File: config.mk
export PLATFORM = ihp-sg13g2
export DESIGN_NAME = lfsr_stream_gen
export DESIGN_NICKNAME = d
export VERILOG_FILES = /design/src/rtl/lfsr_stream_gen.sv
export SDC_FILE = /design/constraint.sdc
export NUM_CORES = 1
export LEC_CHECK = 0
export BUFFER_PORTS_ARGS = -buffer_cell sg13g2_buf_2
export CORE_MARGIN = 22
export CORE_UTILIZATION = 45
export CTS_BUF_LIST = sg13g2_buf_4 sg13g2_buf_8
export CTS_CLUSTER_SIZE = 6
export DETAILED_ROUTE_END_ITERATION = 7
export PLACE_DENSITY = 0.67
export SLEW_MARGIN = 30
export SYNTH_ARGS = -nofsm -noshare
export SYNTH_HDL_FRONTEND = slang
export SYNTH_SLANG_ARGS = --single-unit
File: constraint.sdc
create_clock -name clk_i -period 1.8 [get_ports clk_i]
set_clock_uncertainty 0.2 [all_clocks]
set_input_delay 0.18 -clock clk_i [delete_from_list [all_inputs] [get_ports clk_i]]
set_output_delay 0.18 -clock clk_i [all_outputs]
set_load 0.1 [all_outputs]
File: src/rtl/lfsr_stream_gen.sv
// -----------------------------------------------------------------------------
// lfsr_stream_gen
//   Fibonacci XNOR LFSR pattern generator with a small register-mapped config
//   port and a valid/ready output stream. A run loads SEED, then emits one
//   LFSR word per accepted transfer until the selected termination condition
//   fires (free-run, stop-on-match, stop-on-count, or match-or-count).
//
//   Optional feature macro: LFSR_LOCKUP_RECOVER_EN
//     defined   : accepting the all-ones word (the XNOR lock state) forces the
//                 next state to all-zeros and sets the sticky lockup_o flag,
//                 which clears when the next run loads its seed.
//     undefined : no lock-up detection, lockup_o is tied low.
// -----------------------------------------------------------------------------
module lfsr_stream_gen #(
    parameter int               WIDTH = 16,
    parameter logic [WIDTH-1:0] TAPS  = 16'hB400
) (
    input  logic             clk_i,
    input  logic             nreset_i,
    input  logic             cfg_wr_i,
    input  logic [1:0]       cfg_addr_i,
    input  logic [WIDTH-1:0] cfg_data_i,
    output logic             cfg_ack_o,
    output logic [WIDTH-1:0] cfg_rd_data_o,
    input  logic             start_i,
    input  logic             abort_i,
    output logic [WIDTH-1:0] lfsr_data_o,
    output logic             lfsr_valid_o,
    input  logic             lfsr_ready_i,
    output logic             busy_o,
    output logic             done_o,
    output logic             lockup_o
);

    // Register map addresses
    localparam logic [1:0] ADDR_SEED  = 2'd0;
    localparam logic [1:0] ADDR_STOP  = 2'd1;
    localparam logic [1:0] ADDR_COUNT = 2'd2;
    localparam logic [1:0] ADDR_MODE  = 2'd3;

    // Termination modes
    localparam logic [1:0] MODE_FREE  = 2'd0;
    localparam logic [1:0] MODE_MATCH = 2'd1;
    localparam logic [1:0] MODE_COUNT = 2'd2;
    localparam logic [1:0] MODE_BOTH  = 2'd3;

    // FSM encoding
    localparam logic [1:0] ST_IDLE = 2'd0;
    localparam logic [1:0] ST_LOAD = 2'd1;
    localparam logic [1:0] ST_RUN  = 2'd2;
    localparam logic [1:0] ST_DONE = 2'd3;

    localparam logic [WIDTH-1:0] ZERO_W = {WIDTH{1'b0}};
    localparam logic [WIDTH-1:0] ONES_W = {WIDTH{1'b1}};
    localparam logic [WIDTH-1:0] ONE_W  = {{(WIDTH-1){1'b0}}, 1'b1};

    // XNOR of the tapped state bits; all-ones is the stuck state.
    function automatic logic lfsr_feedback(input logic [WIDTH-1:0] cur);
        return ~^(cur & TAPS);
    endfunction

    // One Fibonacci shift: feedback enters at bit 0.
    function automatic logic [WIDTH-1:0] lfsr_step(input logic [WIDTH-1:0] cur);
        return {cur[WIDTH-2:0], lfsr_feedback(cur)};
    endfunction

    // True when the word is the XNOR lock-up state.
    function automatic logic is_lock_state(input logic [WIDTH-1:0] cur);
        return (cur == ONES_W);
    endfunction

    // Configuration registers
    logic [WIDTH-1:0] seed_q,  seed_d;
    logic [WIDTH-1:0] stop_q,  stop_d;
    logic [WIDTH-1:0] count_q, count_d;
    logic [1:0]       mode_q,  mode_d;
    logic             ack_q,   ack_d;

    // Run state
    logic [1:0]       fsm_q,     fsm_d;
    logic [WIDTH-1:0] state_q,   state_d;
    logic [WIDTH-1:0] acc_cnt_q, acc_cnt_d;
    logic             valid_q,   valid_d;
    logic             busy_q,    busy_d;
    logic             done_q,    done_d;

`ifdef LFSR_LOCKUP_RECOVER_EN
    logic             lockup_q,  lockup_d;
`endif

    // Decoded conditions
    logic             cfg_accept_s;
    logic             accept_s;
    logic             match_s;
    logic             count_hit_s;
    logic             term_s;
    logic [WIDTH-1:0] acc_cnt_inc_s;

    // Condition decode for config accept, stream transfer and termination
    always_comb begin
        cfg_accept_s  = cfg_wr_i && (fsm_q == ST_IDLE);
        accept_s      = valid_q && lfsr_ready_i;
        acc_cnt_inc_s = acc_cnt_q + ONE_W;
        if ((mode_q == MODE_MATCH) || (mode_q == MODE_BOTH)) begin
            match_s = (state_q == stop_q);
        end else begin
            match_s = 1'b0;
        end
        if (((mode_q == MODE_COUNT) || (mode_q == MODE_BOTH)) && (count_q != ZERO_W)) begin
            count_hit_s = (acc_cnt_inc_s == count_q);
        end else begin
            count_hit_s = 1'b0;
        end
        if (mode_q == MODE_FREE) begin
            term_s = 1'b0;
        end else begin
            term_s = match_s || count_hit_s;
        end
    end

    // Config register writes, accepted only while idle
    always_comb begin
        seed_d  = seed_q;
        stop_d  = stop_q;
        count_d = count_q;
        mode_d  = mode_q;
        ack_d   = cfg_accept_s;
        if (cfg_accept_s) begin
            case (cfg_addr_i)
                ADDR_SEED:  seed_d  = cfg_data_i;
                ADDR_STOP:  stop_d  = cfg_data_i;
                ADDR_COUNT: count_d = cfg_data_i;
                ADDR_MODE:  mode_d  = cfg_data_i[1:0];
                default:    seed_d  = seed_q;
            endcase
        end else begin
            ack_d = 1'b0;
        end
    end

    // Run FSM, LFSR advance, accepted-word counter and output flags
    always_comb begin
        fsm_d     = fsm_q;
        state_d   = state_q;
        acc_cnt_d = acc_cnt_q;
`ifdef LFSR_LOCKUP_RECOVER_EN
        lockup_d  = lockup_q;
`endif
        case (fsm_q)
            ST_IDLE: begin
                // abort_i outranks start_i
                if (start_i && !abort_i) begin
                    fsm_d = ST_LOAD;
                end else begin
                    fsm_d = ST_IDLE;
                end
            end
            ST_LOAD: begin
                if (abort_i) begin
                    fsm_d = ST_IDLE;
                end else begin
                    fsm_d     = ST_RUN;
                    state_d   = seed_q;
                    acc_cnt_d = ZERO_W;
`ifdef LFSR_LOCKUP_RECOVER_EN
                    lockup_d  = 1'b0;
`endif
                end
            end
            ST_RUN: begin
                // An abort drops the word on offer, even if it is being accepted
                if (abort_i) begin
                    fsm_d = ST_IDLE;
                end else if (accept_s) begin
                    acc_cnt_d = acc_cnt_inc_s;
`ifdef LFSR_LOCKUP_RECOVER_EN
                    if (is_lock_state(state_q)) begin
                        state_d  = ZERO_W;
                        lockup_d = 1'b1;
                    end else begin
                        state_d  = lfsr_step(state_q);
                    end
`else
                    state_d = lfsr_step(state_q);
`endif
                    if (term_s) begin
                        fsm_d = ST_DONE;
                    end else begin
                        fsm_d = ST_RUN;
                    end
                end else begin
                    // Stalled: hold the word steady
                    fsm_d = ST_RUN;
                end
            end
            ST_DONE: begin
                fsm_d = ST_IDLE;
            end
            default: begin
                fsm_d = ST_IDLE;
            end
        endcase

        // Output flags follow the next state so they are registered outputs
        valid_d = (fsm_d == ST_RUN);
        busy_d  = (fsm_d != ST_IDLE);
        done_d  = (fsm_d == ST_DONE);
    end

    // Synchronous active-low reset for all state
    always_ff @(posedge clk_i) begin
        if (!nreset_i) begin
            seed_q    <= ZERO_W;
            stop_q    <= ZERO_W;
            count_q   <= ZERO_W;
            mode_q    <= 2'd0;
            ack_q     <= 1'b0;
            fsm_q     <= ST_IDLE;
            state_q   <= ZERO_W;
            acc_cnt_q <= ZERO_W;
            valid_q   <= 1'b0;
            busy_q    <= 1'b0;
            done_q    <= 1'b0;
`ifdef LFSR_LOCKUP_RECOVER_EN
            lockup_q  <= 1'b0;
`endif
        end else begin
            seed_q    <= seed_d;
            stop_q    <= stop_d;
            count_q   <= count_d;
            mode_q    <= mode_d;
            ack_q     <= ack_d;
            fsm_q     <= fsm_d;
            state_q   <= state_d;
            acc_cnt_q <= acc_cnt_d;
            valid_q   <= valid_d;
            busy_q    <= busy_d;
            done_q    <= done_d;
`ifdef LFSR_LOCKUP_RECOVER_EN
            lockup_q  <= lockup_d;
`endif
        end
    end

    // Combinational register readback, MODE zero-extended
    always_comb begin
        case (cfg_addr_i)
            ADDR_SEED:  cfg_rd_data_o = seed_q;
            ADDR_STOP:  cfg_rd_data_o = stop_q;
            ADDR_COUNT: cfg_rd_data_o = count_q;
            ADDR_MODE:  cfg_rd_data_o = {{(WIDTH-2){1'b0}}, mode_q};
            default:    cfg_rd_data_o = ZERO_W;
        endcase
    end

    assign cfg_ack_o    = ack_q;
    assign lfsr_data_o  = state_q;
    assign lfsr_valid_o = valid_q;
    assign busy_o       = busy_q;
    assign done_o       = done_q;

`ifdef LFSR_LOCKUP_RECOVER_EN
    assign lockup_o = lockup_q;
`else
    assign lockup_o = 1'b0;
`endif

endmodule

==> out/metrics.yaml, run 1 <==
status: "finished with violations"
violations: "fanout limit"
yosysSeqAreaShare: 0.455
fmax_mhz: 575
wl_per_cell_microns: 25.5
setup_tns_ps: 0
maxSlewViolCount: 0
min-delay-start: "stop_q[14]"
r2r-start: "acc_cnt_q[0]"
die_w_microns: 189
drive_above_1_share: 0.117
hold_violations: 0
grt_usage: 0.0803
fin_util: 0.575
syn_to_final_growth_pct: 26.3
crit_start: "acc_cnt_q[0]"
cts_tree: "done"
grt_max_degree: 17
tightest_slew_ps: 360
antenna_found_initial: 0
fin_crit_sh: 0.966
clk_path_buf_depth: 2
ir_worst_vdd_mv: 5.59
grt_pass1_vias: 4808
vias_per_cell: 5.84
clk_latency_ps: 230
taps: 0
first_pass_iters: 4
crit_type: "reg2reg"
fp.dieH_microns: 189
fin_nets: 853
place.gp.congestion: 0.515
grt_pass1_wl_microns: 32600
totalWireLength_microns: 21300
die-area_sq_mm: 0.0358
core_sq_mm: 0.0208
critPathLaunchType: "register"
power_density_mw_per_mm2: 361
period_needed_ps: 1740
max_slew_margin: 0.856
grt-ovfl-total: 0
mostFrequentLayoutCell: "tiehi"
netlist_instances: 610
arrival_ps: 1660
yosysWarnings: 1
yosysUniqueCellTypes: 32
fin_cells: 835
maxCapViolCount: 0
ant_nets: 0
dr_total_vias: 4873
io_pins: 61
drv_fanout: 1
path_clk_slew_ps: 30
portBuffers: 59
setup_violations: 0
worstSetupEndpointType: "register"
synthesis.area_sq_mm: 0.00948
min_path_type: "reg2reg"
synth-seq-cells: 88
avgSynthCellArea_sq_um: 15.5
final_cell_mix: "tiehi (88), dfrbpq_1 (86), a21oi_1 (82), buf_1 (76), nand2_1 (72)"
power_leakage_nw: 620
htreeDepth: 4
antenna_cells: 0
numCtsBuffers: 17
clock-sinks: 88
dp_hpwl_microns: 16700
wl_metal2_microns: 11300
worstPathMaxFanout: 7
root_buffer: "buf_8"
rows: 38
worstPathRequired_ps: 1720
drtIter0Drc: 357
dp_cells: 784
initial_utilization: 0.455
drc: 0
wl_metal3_microns: 9220
wl_metal4_microns: 808
==> worst paths after layout <==
path                  endpoint  cells past startpoint  slack (ps)
setup / recovery  lfsr_valid_o                     10          60
setup reg to reg  lfsr_valid_o                     10          60
hold reg to reg     stop_q[14]                      2         130
hold / removal      stop_q[14]                      2         130
==> power by group <==
part | switching (W) | internal (W)
logic | 0.000214 | 0.000155
registers | 0.0000306 | 0.00270
clock network | 0.000525 | 0.000701
==> what timing repair did <==
| item | CTS | global route |
|---|---|---|
| setup buffers | 0 | 6 |
| hold buffers | 20 | 0 |
| endpoints found under the setup margin | 0 | 3 |
| gates resized for setup | 0 | 12 |
| endpoints found under the hold margin | 21 | 0 |
==> worst max-delay path, stage by stage, from the launching register on <==
cell and delay [ps]:
dfrbpq_1 180, nand4_1 180, buf_2 170, buf_1 120, xnor2_1 100, a21o_1 120
a21o_1 100, nand3_1 120, nor4_2 120, o21ai_1 120, and2_1 100
==> state kept, by name, summed over array words and instances (netlist names) <==
register	count
lfsr_valid_o	1
acc_cnt_q	16
seed_q	16
done_o	1
cfg_ack_o	1
count_q	16
busy_o	1
mode_q	2
stop_q	16
fsm_q	2
lfsr_data_o	16
==> cell families after synthesis <==
logic type / after synthesis / synth area share
buffers and inverters: 66 / 0.0551
AO/OA/AOI/OAI: 131 / 0.131
multiplexers: 40 / 0.0807
XOR/XNOR: 30 / 0.0459
AND/OR/NAND/NOR: 253 / 0.231
flip-flops: 88 / 0.455
other: 2 / 0.00153
==> cells in the mapped netlist (all sizes together) <==
| master | number | area (sq um) |
|---|---|---|
| nor2b | 21 | 191 |
| dfrbpq | 88 | 4310 |
| nand2 | 72 | 523 |
| mux4 | 2 | 76.2 |
| mux2 | 38 | 689 |
| nor4 | 15 | 185 |
| a21o | 8 | 102 |
| xor2 | 8 | 116 |
| and2 | 41 | 372 |
| or2 | 2 | 18.1 |
| and4 | 2 | 29.0 |
| buf | 55 | 463 |
| tielo | 1 | 7.26 |
| and3 | 1 | 12.7 |
| xnor2 | 22 | 319 |
| nand3 | 24 | 218 |
| nand3b | 4 | 50.8 |
| a22oi | 8 | 86.8 |
| a221oi | 2 | 29.0 |
| nor3 | 12 | 109 |
| or3 | 1 | 12.7 |
| nand4 | 12 | 131 |
| inv | 11 | 59.9 |
| tiehi | 1 | 7.26 |
| nand2b | 4 | 36.3 |
| nor2 | 42 | 305 |
| o21ai | 31 | 281 |
| a21oi | 82 | 744 |
==> layer usage <==
layer,GRT usage,up-vias,part of all wire
Metal1,-,2511,-
Metal2,0.206,2211,0.53
Metal4,0.000376,0,0.038
Metal3,0.125,151,0.43
Metal5,0,-,0
==> cell type report <==
type,instances,area (sq um)
clock buffers,17,401
repair buffers,168,1850
multi-input cells,454,4670
flip-flops and latches,88,4310
inverters,11,59.9
clock inverters,8,43.5
fillers,1150,8840
tie cells,89,646
==> stage by stage <==
stage	hold slack [ps]	instance area [sq um]	worst slack [ps]	total power, W
after floorplan	85.7	10100	9.30	0.00297
after global placement	111	11100	66.9	0.00309
after detailed placement	113	11100	36.9	0.00309
after CTS	116	11900	20.8	0.00434
after global routing	130	12000	-19.0	0.00445
final	126	12000	61.4	0.00432
(Power assumes the default switching activity.)
==> inputs of run 2 (changes only) <==
- CORE_UTILIZATION: 45 -> 55
- PLACE_DENSITY: 0.67 -> 0.8
==> run 2 against run 1 <==
Effect of this change: the flow finishes with violations (fanout limit, setup timing); final cell count rose by 0.12%; global-route usage rose by 1.6 points; register-to-register slack got worse by 150 ps; first-iteration DRC count fell by 6.2%; fmax fell by 8.0%; critical path type unchanged; largest power group unchanged.
==> out/metrics.yaml, run 2 (synthesis gave the netlist of run 1 again) <==
power_density_mw_per_mm2: 357  # -1.0%
finalPower_w: 0.00432  # -0.13%
worstSetupEndpointType: "register"
cp_num_cells: 10  # unchanged
fp.dieH_microns: 175  # -7.3%
maxCapViolCount: 0  # unchanged
grt_max_degree: 17  # unchanged
cp.buffers_inverters: 2  # unchanged
place.gp.congestion: 0.532  # +3.4%
clock-sinks: 88  # unchanged
setup.worst_path.end: "lfsr_valid_o"
dp_hpwl_microns: 17400  # +3.9%
drtIter0Drc: 335  # -6.2%
antenna_found_initial: 0  # unchanged
io_pins: 61  # unchanged
vias_per_cell: 6.06  # +3.8%
rr_endpoint: "lfsr_valid_o"
taps: 0  # unchanged
dpl_cell_area_sq_mm: 0.0112  # +0.70%
worstPathRequired_ps: 1820  # +100 ps
wl_per_cell_microns: 26.2  # +2.9%
hold_violations: 0  # unchanged
grt_pass1_wl_microns: 33900  # +4.0%
setup_violations: 3  # +3
crit_start: "acc_cnt_q[3]"
portBuffers: 59  # unchanged
drive_above_1_share: 0.109  # -0.00851
clk_latency_ps: 330  # +100 ps
final_cell_mix: "dfrbpq_1 (88), tiehi (88), a21oi_1 (82), buf_1 (82), nand2_1 (71)"
final_area_sq_mm: 0.0121  # +0.88%
syn_to_final_growth_pct: 27.5
die-area_sq_mm: 0.0307  # -14%
root_buffer: "buf_4"
cp_cell_sequence: "nand4_1 > buf_2 > nor4_2 > buf_2 > mux2_1 > nor4_2 > mux2_1 > nor4_2 > o21ai_1 > and2_1"
r2r-start: "acc_cnt_q[3]"
critPathTopFamily: "simple AND/OR/NAND/NOR gates"
cp_slowest_stage_delay_ps: 190  # about the same
dr_total_vias: 5065  # +3.9%
core_sq_mm: 0.0168  # -19%
totalWireLength_microns: 21900  # +3.0%
critPathLaunchType: "register"
cts_tree: "done"
antenna_cells: 0  # unchanged
power_leakage_nw: 377  # -39%
min_path_type: "in2reg"
drv_fanout: 1  # unchanged
r2r_setup_slack_ps: -90  # -150 ps
max_slew_margin: 0.864  # +0.00728
fin_util: 0.718  # +0.142
rows: 34  # -11%
fin_nets: 854  # +0.12%
path_clk_slew_ps: 40  # about the same
first_pass_iters: 4  # unchanged
worstPathMaxFanout: 4  # -3
cp_common_cell: "nor4_2"
htreeDepth: 4  # unchanged
arrival_ps: 1910  # +250 ps
grt-ovfl-total: 0  # unchanged
numCtsBuffers: 17  # unchanged
fmax_mhz: 529  # -8.0%
r2r_cells: 10  # unchanged
setup_ws_ps: -89.4  # -151 ps
period_needed_ps: 1890  # +151 ps
die_w_microns: 175  # -7.3%
ir_worst_vdd_mv: 9.72  # +74%
violations: "fanout limit, setup timing"
ant_nets: 0  # unchanged
grt_pass1_vias: 4842  # +0.71%
clk_path_buf_depth: 2  # unchanged
grt_usage: 0.0968  # +0.0164
rsz0062_at_grt: "true"
initial_utilization: 0.563  # +0.108
crit_type: "reg2reg"
status: "finished with violations"
fin_crit_sh: 1.05  # +0.0837
crit_slowest_cell: "dfrbpq_1"
dp_cells: 780  # -0.51%
fin_cells: 836  # +0.12%
maxSlewViolCount: 0  # unchanged
drc: 0  # unchanged
tightest_slew_ps: 342  # -18.3 ps
run 2: routing by layer:
metal / vias to the layer above / wire length (microns) / global-route usage
Metal1: 2510 / - / -
Metal2: 2312 / 11600 / 0.258
Metal3: 231 / 8870 / 0.141
Metal4: 12 / 1350 / 0.00310
Metal5: - / 67 / 0
run 2: per-stage QoR:
step                hold slack, ps  TNS [ps]  setup slack, ps
finish                         107      -203            -89.4
global route                  92.7      -423             -158
CTS                           88.0         0             1.16
detailed placement             117      -273             -117
global placement               119         0             7.43
floorplan                     85.7         0             9.30
run 2: final cells by class:
type                    count  area (sq um)
clock buffers              17           392
clock inverters             8          43.5
fillers                   766          4750
inverters                  11          59.9
multi-input cells         454          4670
flip-flops and latches     88          4310
tie cells                  89           646
repair buffers            169          1970
run 2: power by group:
group	internal (W)	switching (W)
Sequential	0.00269	0.0000332
Clock	0.000683	0.000528
Combinational	0.000162	0.000216
Total	0.00354	0.000778
run 2: worst reg2reg max path, delay by kind of cell, from the launching register on:
kind                   cells  stage delay, ps
AO/OA/AOI/OAI              1             160
buffers and inverters      2             270
flip-flops                 1             190
multiplexers               2             320
AND/OR/NAND/NOR            5             630
run 2: worst min-delay path by stage:
stage	endpoint	slack, ps	depth (start not counted)	start
after floorplan	busy_o	90	2	nreset_i
after global placement	stop_q[0]	120	2	stop_q[0]
after detailed placement	stop_q[2]	120	2	stop_q[2]
after CTS	stop_q[1]	90	5	cfg_wr_i
after global routing	stop_q[2]	90	5	cfg_wr_i
final	stop_q[1]	110	5	cfg_wr_i
run 2: timing repair:
action                                  in CTS  in global routing
endpoints found under the setup margin       3                  6
resized for setup                            3                  7
endpoints found under the hold margin       54                  0
hold buffers                                20                  0
setup buffers                                5                  7
pin swaps                                    2                 11
==> inputs of run 3 (changes only) <==
- BUFFER_PORTS_ARGS: -buffer_cell sg13g2_buf_2 -> -buffer_cell sg13g2_buf_4
==> run 3 against run 2 <==
Effect of this change: the run still ends with fanout limit, setup timing unresolved; via count down 2.8%; critical path depth down 1; clock power about the same; first-iteration DRC count down 3.9%; wire length down 2.8%; combinational power down 3%; setup slack better by 44 ps; total power down 0.47%; sequential power about the same; critical endpoint unchanged; sequential cell count unchanged; critical path type unchanged; highest routed layer unchanged; cell area down 1.0%.
==> out/metrics.yaml, run 3 (synthesis gave the netlist of run 1 again) <==
status: "finished with violations"
violations: "fanout limit, setup timing"
dpl_cell_area_sq_mm: 0.0111  # -0.96%
path_clk_slew_ps: 40  # about the same
crit_type: "reg2reg"
root_buffer: "buf_4"
numCtsBuffers: 17  # unchanged
clock-sinks: 88  # unchanged
wl_metal2_microns: 11300  # -3.0%
portBuffers: 59  # unchanged
rows: 34  # unchanged
first_pass_iters: 4  # unchanged
drive_above_1_share: 0.111  # +0.00239
fin_util: 0.710  # -0.00733
final_area_sq_mm: 0.0120  # -1.0%
wl_per_cell_microns: 25.5  # -2.8%
maxCapViolCount: 0  # unchanged
hold_violations: 0  # unchanged
rsz0062_at_grt: "true"
drv_fanout: 1  # unchanged
max_slew_margin: 0.869  # +0.00577
htreeDepth: 4  # unchanged
p_int_w: 0.00353  # -0.23%
die_w_microns: 175  # unchanged
ant_nets: 0  # unchanged
comb_power_share: 0.085  # -0.003
grt_pass1_vias: 4857  # +0.31%
fp.dieH_microns: 175  # unchanged
power_switching_share: 0.178  # -0.00202
critPathLaunchType: "register"
hold_path_end: "done_o"
core_sq_mm: 0.0168  # unchanged
totalWireLength_microns: 21300  # -2.8%
hold_depth: 5  # unchanged
power_leakage_nw: 385  # +2.0%
io_pins: 61  # unchanged
clk_latency_ps: 330  # about the same
r2r_setup_slack_ps: -40  # +40 ps
maxSlewViolCount: 0  # unchanged
wl_metal3_microns: 8830  # -0.47%
worstPathRequired_ps: 1810  # about the same
vias_per_cell: 5.89  # -2.8%
antenna_found_initial: 0  # unchanged
r2r_cells: 9  # -1
min_path_type: "in2reg"
dp_hpwl_microns: 16700  # -4.0%
cp_cell_sequence: "nand4_1 > nor4_2 > buf_1 > mux2_1 > nor4_2 > mux2_1 > nor4_2 > o21ai_1 > and2_1"
power.switching_w: 0.000766  # -1.6%
rr_endpoint: "lfsr_valid_o"
ir_worst_vdd_mv: 5.06  # -48%
fin_nets: 854  # unchanged
drtIter0Drc: 322  # -3.9%
dp_cells: 779  # -0.13%
setup_tns_ps: -65.1  # +138 ps
fillCellCount: 756  # -1.3%
final_cell_mix: "dfrbpq_1 (88), tiehi (88), a21oi_1 (82), buf_1 (80), nand2_1 (72)"
dr_total_vias: 4921  # -2.8%
hold_slack_ps: 35.6  # -71.9 ps
r2r-start: "acc_cnt_q[2]"
cp_common_cell: "nor4_2"
antenna_cells: 0  # unchanged
power_density_mw_per_mm2: 359  # +0.55%
clk_path_buf_depth: 2  # unchanged
wl_metal4_microns: 1160  # -14%
tightest_slew_ps: 327  # -14.5 ps
place.gp.congestion: 0.525  # -1.3%
crit_slowest_cell: "nor4_2"
arrival_ps: 1860  # -50 ps
grt_pass1_wl_microns: 33100  # -2.2%
syn_to_final_growth_pct: 26.2
cp_slowest_stage_delay_ps: 250  # +60 ps
initial_utilization: 0.563  # unchanged
worstSetupEndpointType: "register"
cts_tree: "done"
fmax_mhz: 542  # +2.4%
fin_crit_sh: 1.02  # -0.0247
worstPathMaxFanout: 4  # unchanged
seqPwrFrac: 0.635  # +0.003
setup_violations: 2  # -1
period_needed_ps: 1840  # -44.5 ps
grt_usage: 0.0942  # -0.00254
drc: 0  # unchanged
taps: 0  # unchanged
setup_ws_ps: -44.9  # +44.5 ps
clkPwrFrac: 0.280  # about the same
grt-ovfl-total: 0  # unchanged
die-area_sq_mm: 0.0307  # unchanged
fin_cells: 836  # unchanged
grt_max_degree: 17  # unchanged
min-delay-start: "lfsr_ready_i"
-- run 3: worst max-delay path by stage --
stage	start	end	slack, ps	depth (start not counted)
after CTS	acc_cnt_q[2]	lfsr_valid_o	40	9
after detailed placement	acc_cnt_q[6]	lfsr_valid_o	8	9
after floorplan	acc_cnt_q[2]	lfsr_valid_o	9	11
after global routing	acc_cnt_q[2]	lfsr_valid_o	-110	9
final	acc_cnt_q[2]	lfsr_valid_o	-40	9
after global placement	acc_cnt_q[3]	lfsr_valid_o	60	9
-- run 3: stage by stage --
stage	setup slack, ps	total power [W]
after floorplan	9.30	0.00297
after global placement	63.4	0.00308
after detailed placement	7.64	0.00309
after CTS	38.4	0.00431
after global routing	-107	0.00442
final	-44.9	0.00430
-- run 3: power by group through the flow --
| stage | logic (W) | clock network [W] | registers, W |
|---|---|---|---|
| finish | 0.000366 | 0.00120 | 0.00273 |
| global route | 0.000395 | 0.00129 | 0.00273 |
| global placement | 0.000326 | 0 | 0.00275 |
| detailed placement | 0.000331 | 0 | 0.00276 |
| CTS | 0.000359 | 0.00122 | 0.00273 |
| floorplan | 0.000216 | 0 | 0.00275 |
-- run 3: per-layer routing --
| metal | global-route usage | vias up | share of wire |
|---|---|---|---|
| Metal1 | - | 2519 | - |
| Metal2 | 0.249 | 2232 | 0.53 |
| Metal3 | 0.139 | 165 | 0.41 |
| Metal4 | 0.00163 | 5 | 0.054 |
| Metal5 | 0 | - | 0.0017 |
-- run 3: what timing repair did --
item                                   CTS  global route
setup endpoints to repair                1             7
hold buffers                            19             0
pin swaps                                2             7
gates resized for setup                  1             8
gates cloned                             0             0
setup buffers                            5             8
endpoints found under the hold margin   60             0
-- run 3: critical path: cells and delay by family, from the launching register on --
family | cells | cell delay (ps)
simple gates | 5 | 760
buf+inv | 1 | 130
compound gates | 1 | 150
mux | 2 | 320
flops | 1 | 180
-- run 3: layout make-up --
| class | count | area [sq um] | share of cell area |
|---|---|---|---|
| tie | 89 | 646 | 0.0540 |
| timing repair buffer | 169 | 1850 | 0.154 |
| clock inverter | 8 | 43.5 | 0.00364 |
| inverter | 11 | 59.9 | 0.00500 |
| multi-input combinational | 454 | 4660 | 0.390 |
| clock buffer | 17 | 392 | 0.0328 |
| sequential | 88 | 4310 | 0.360 |
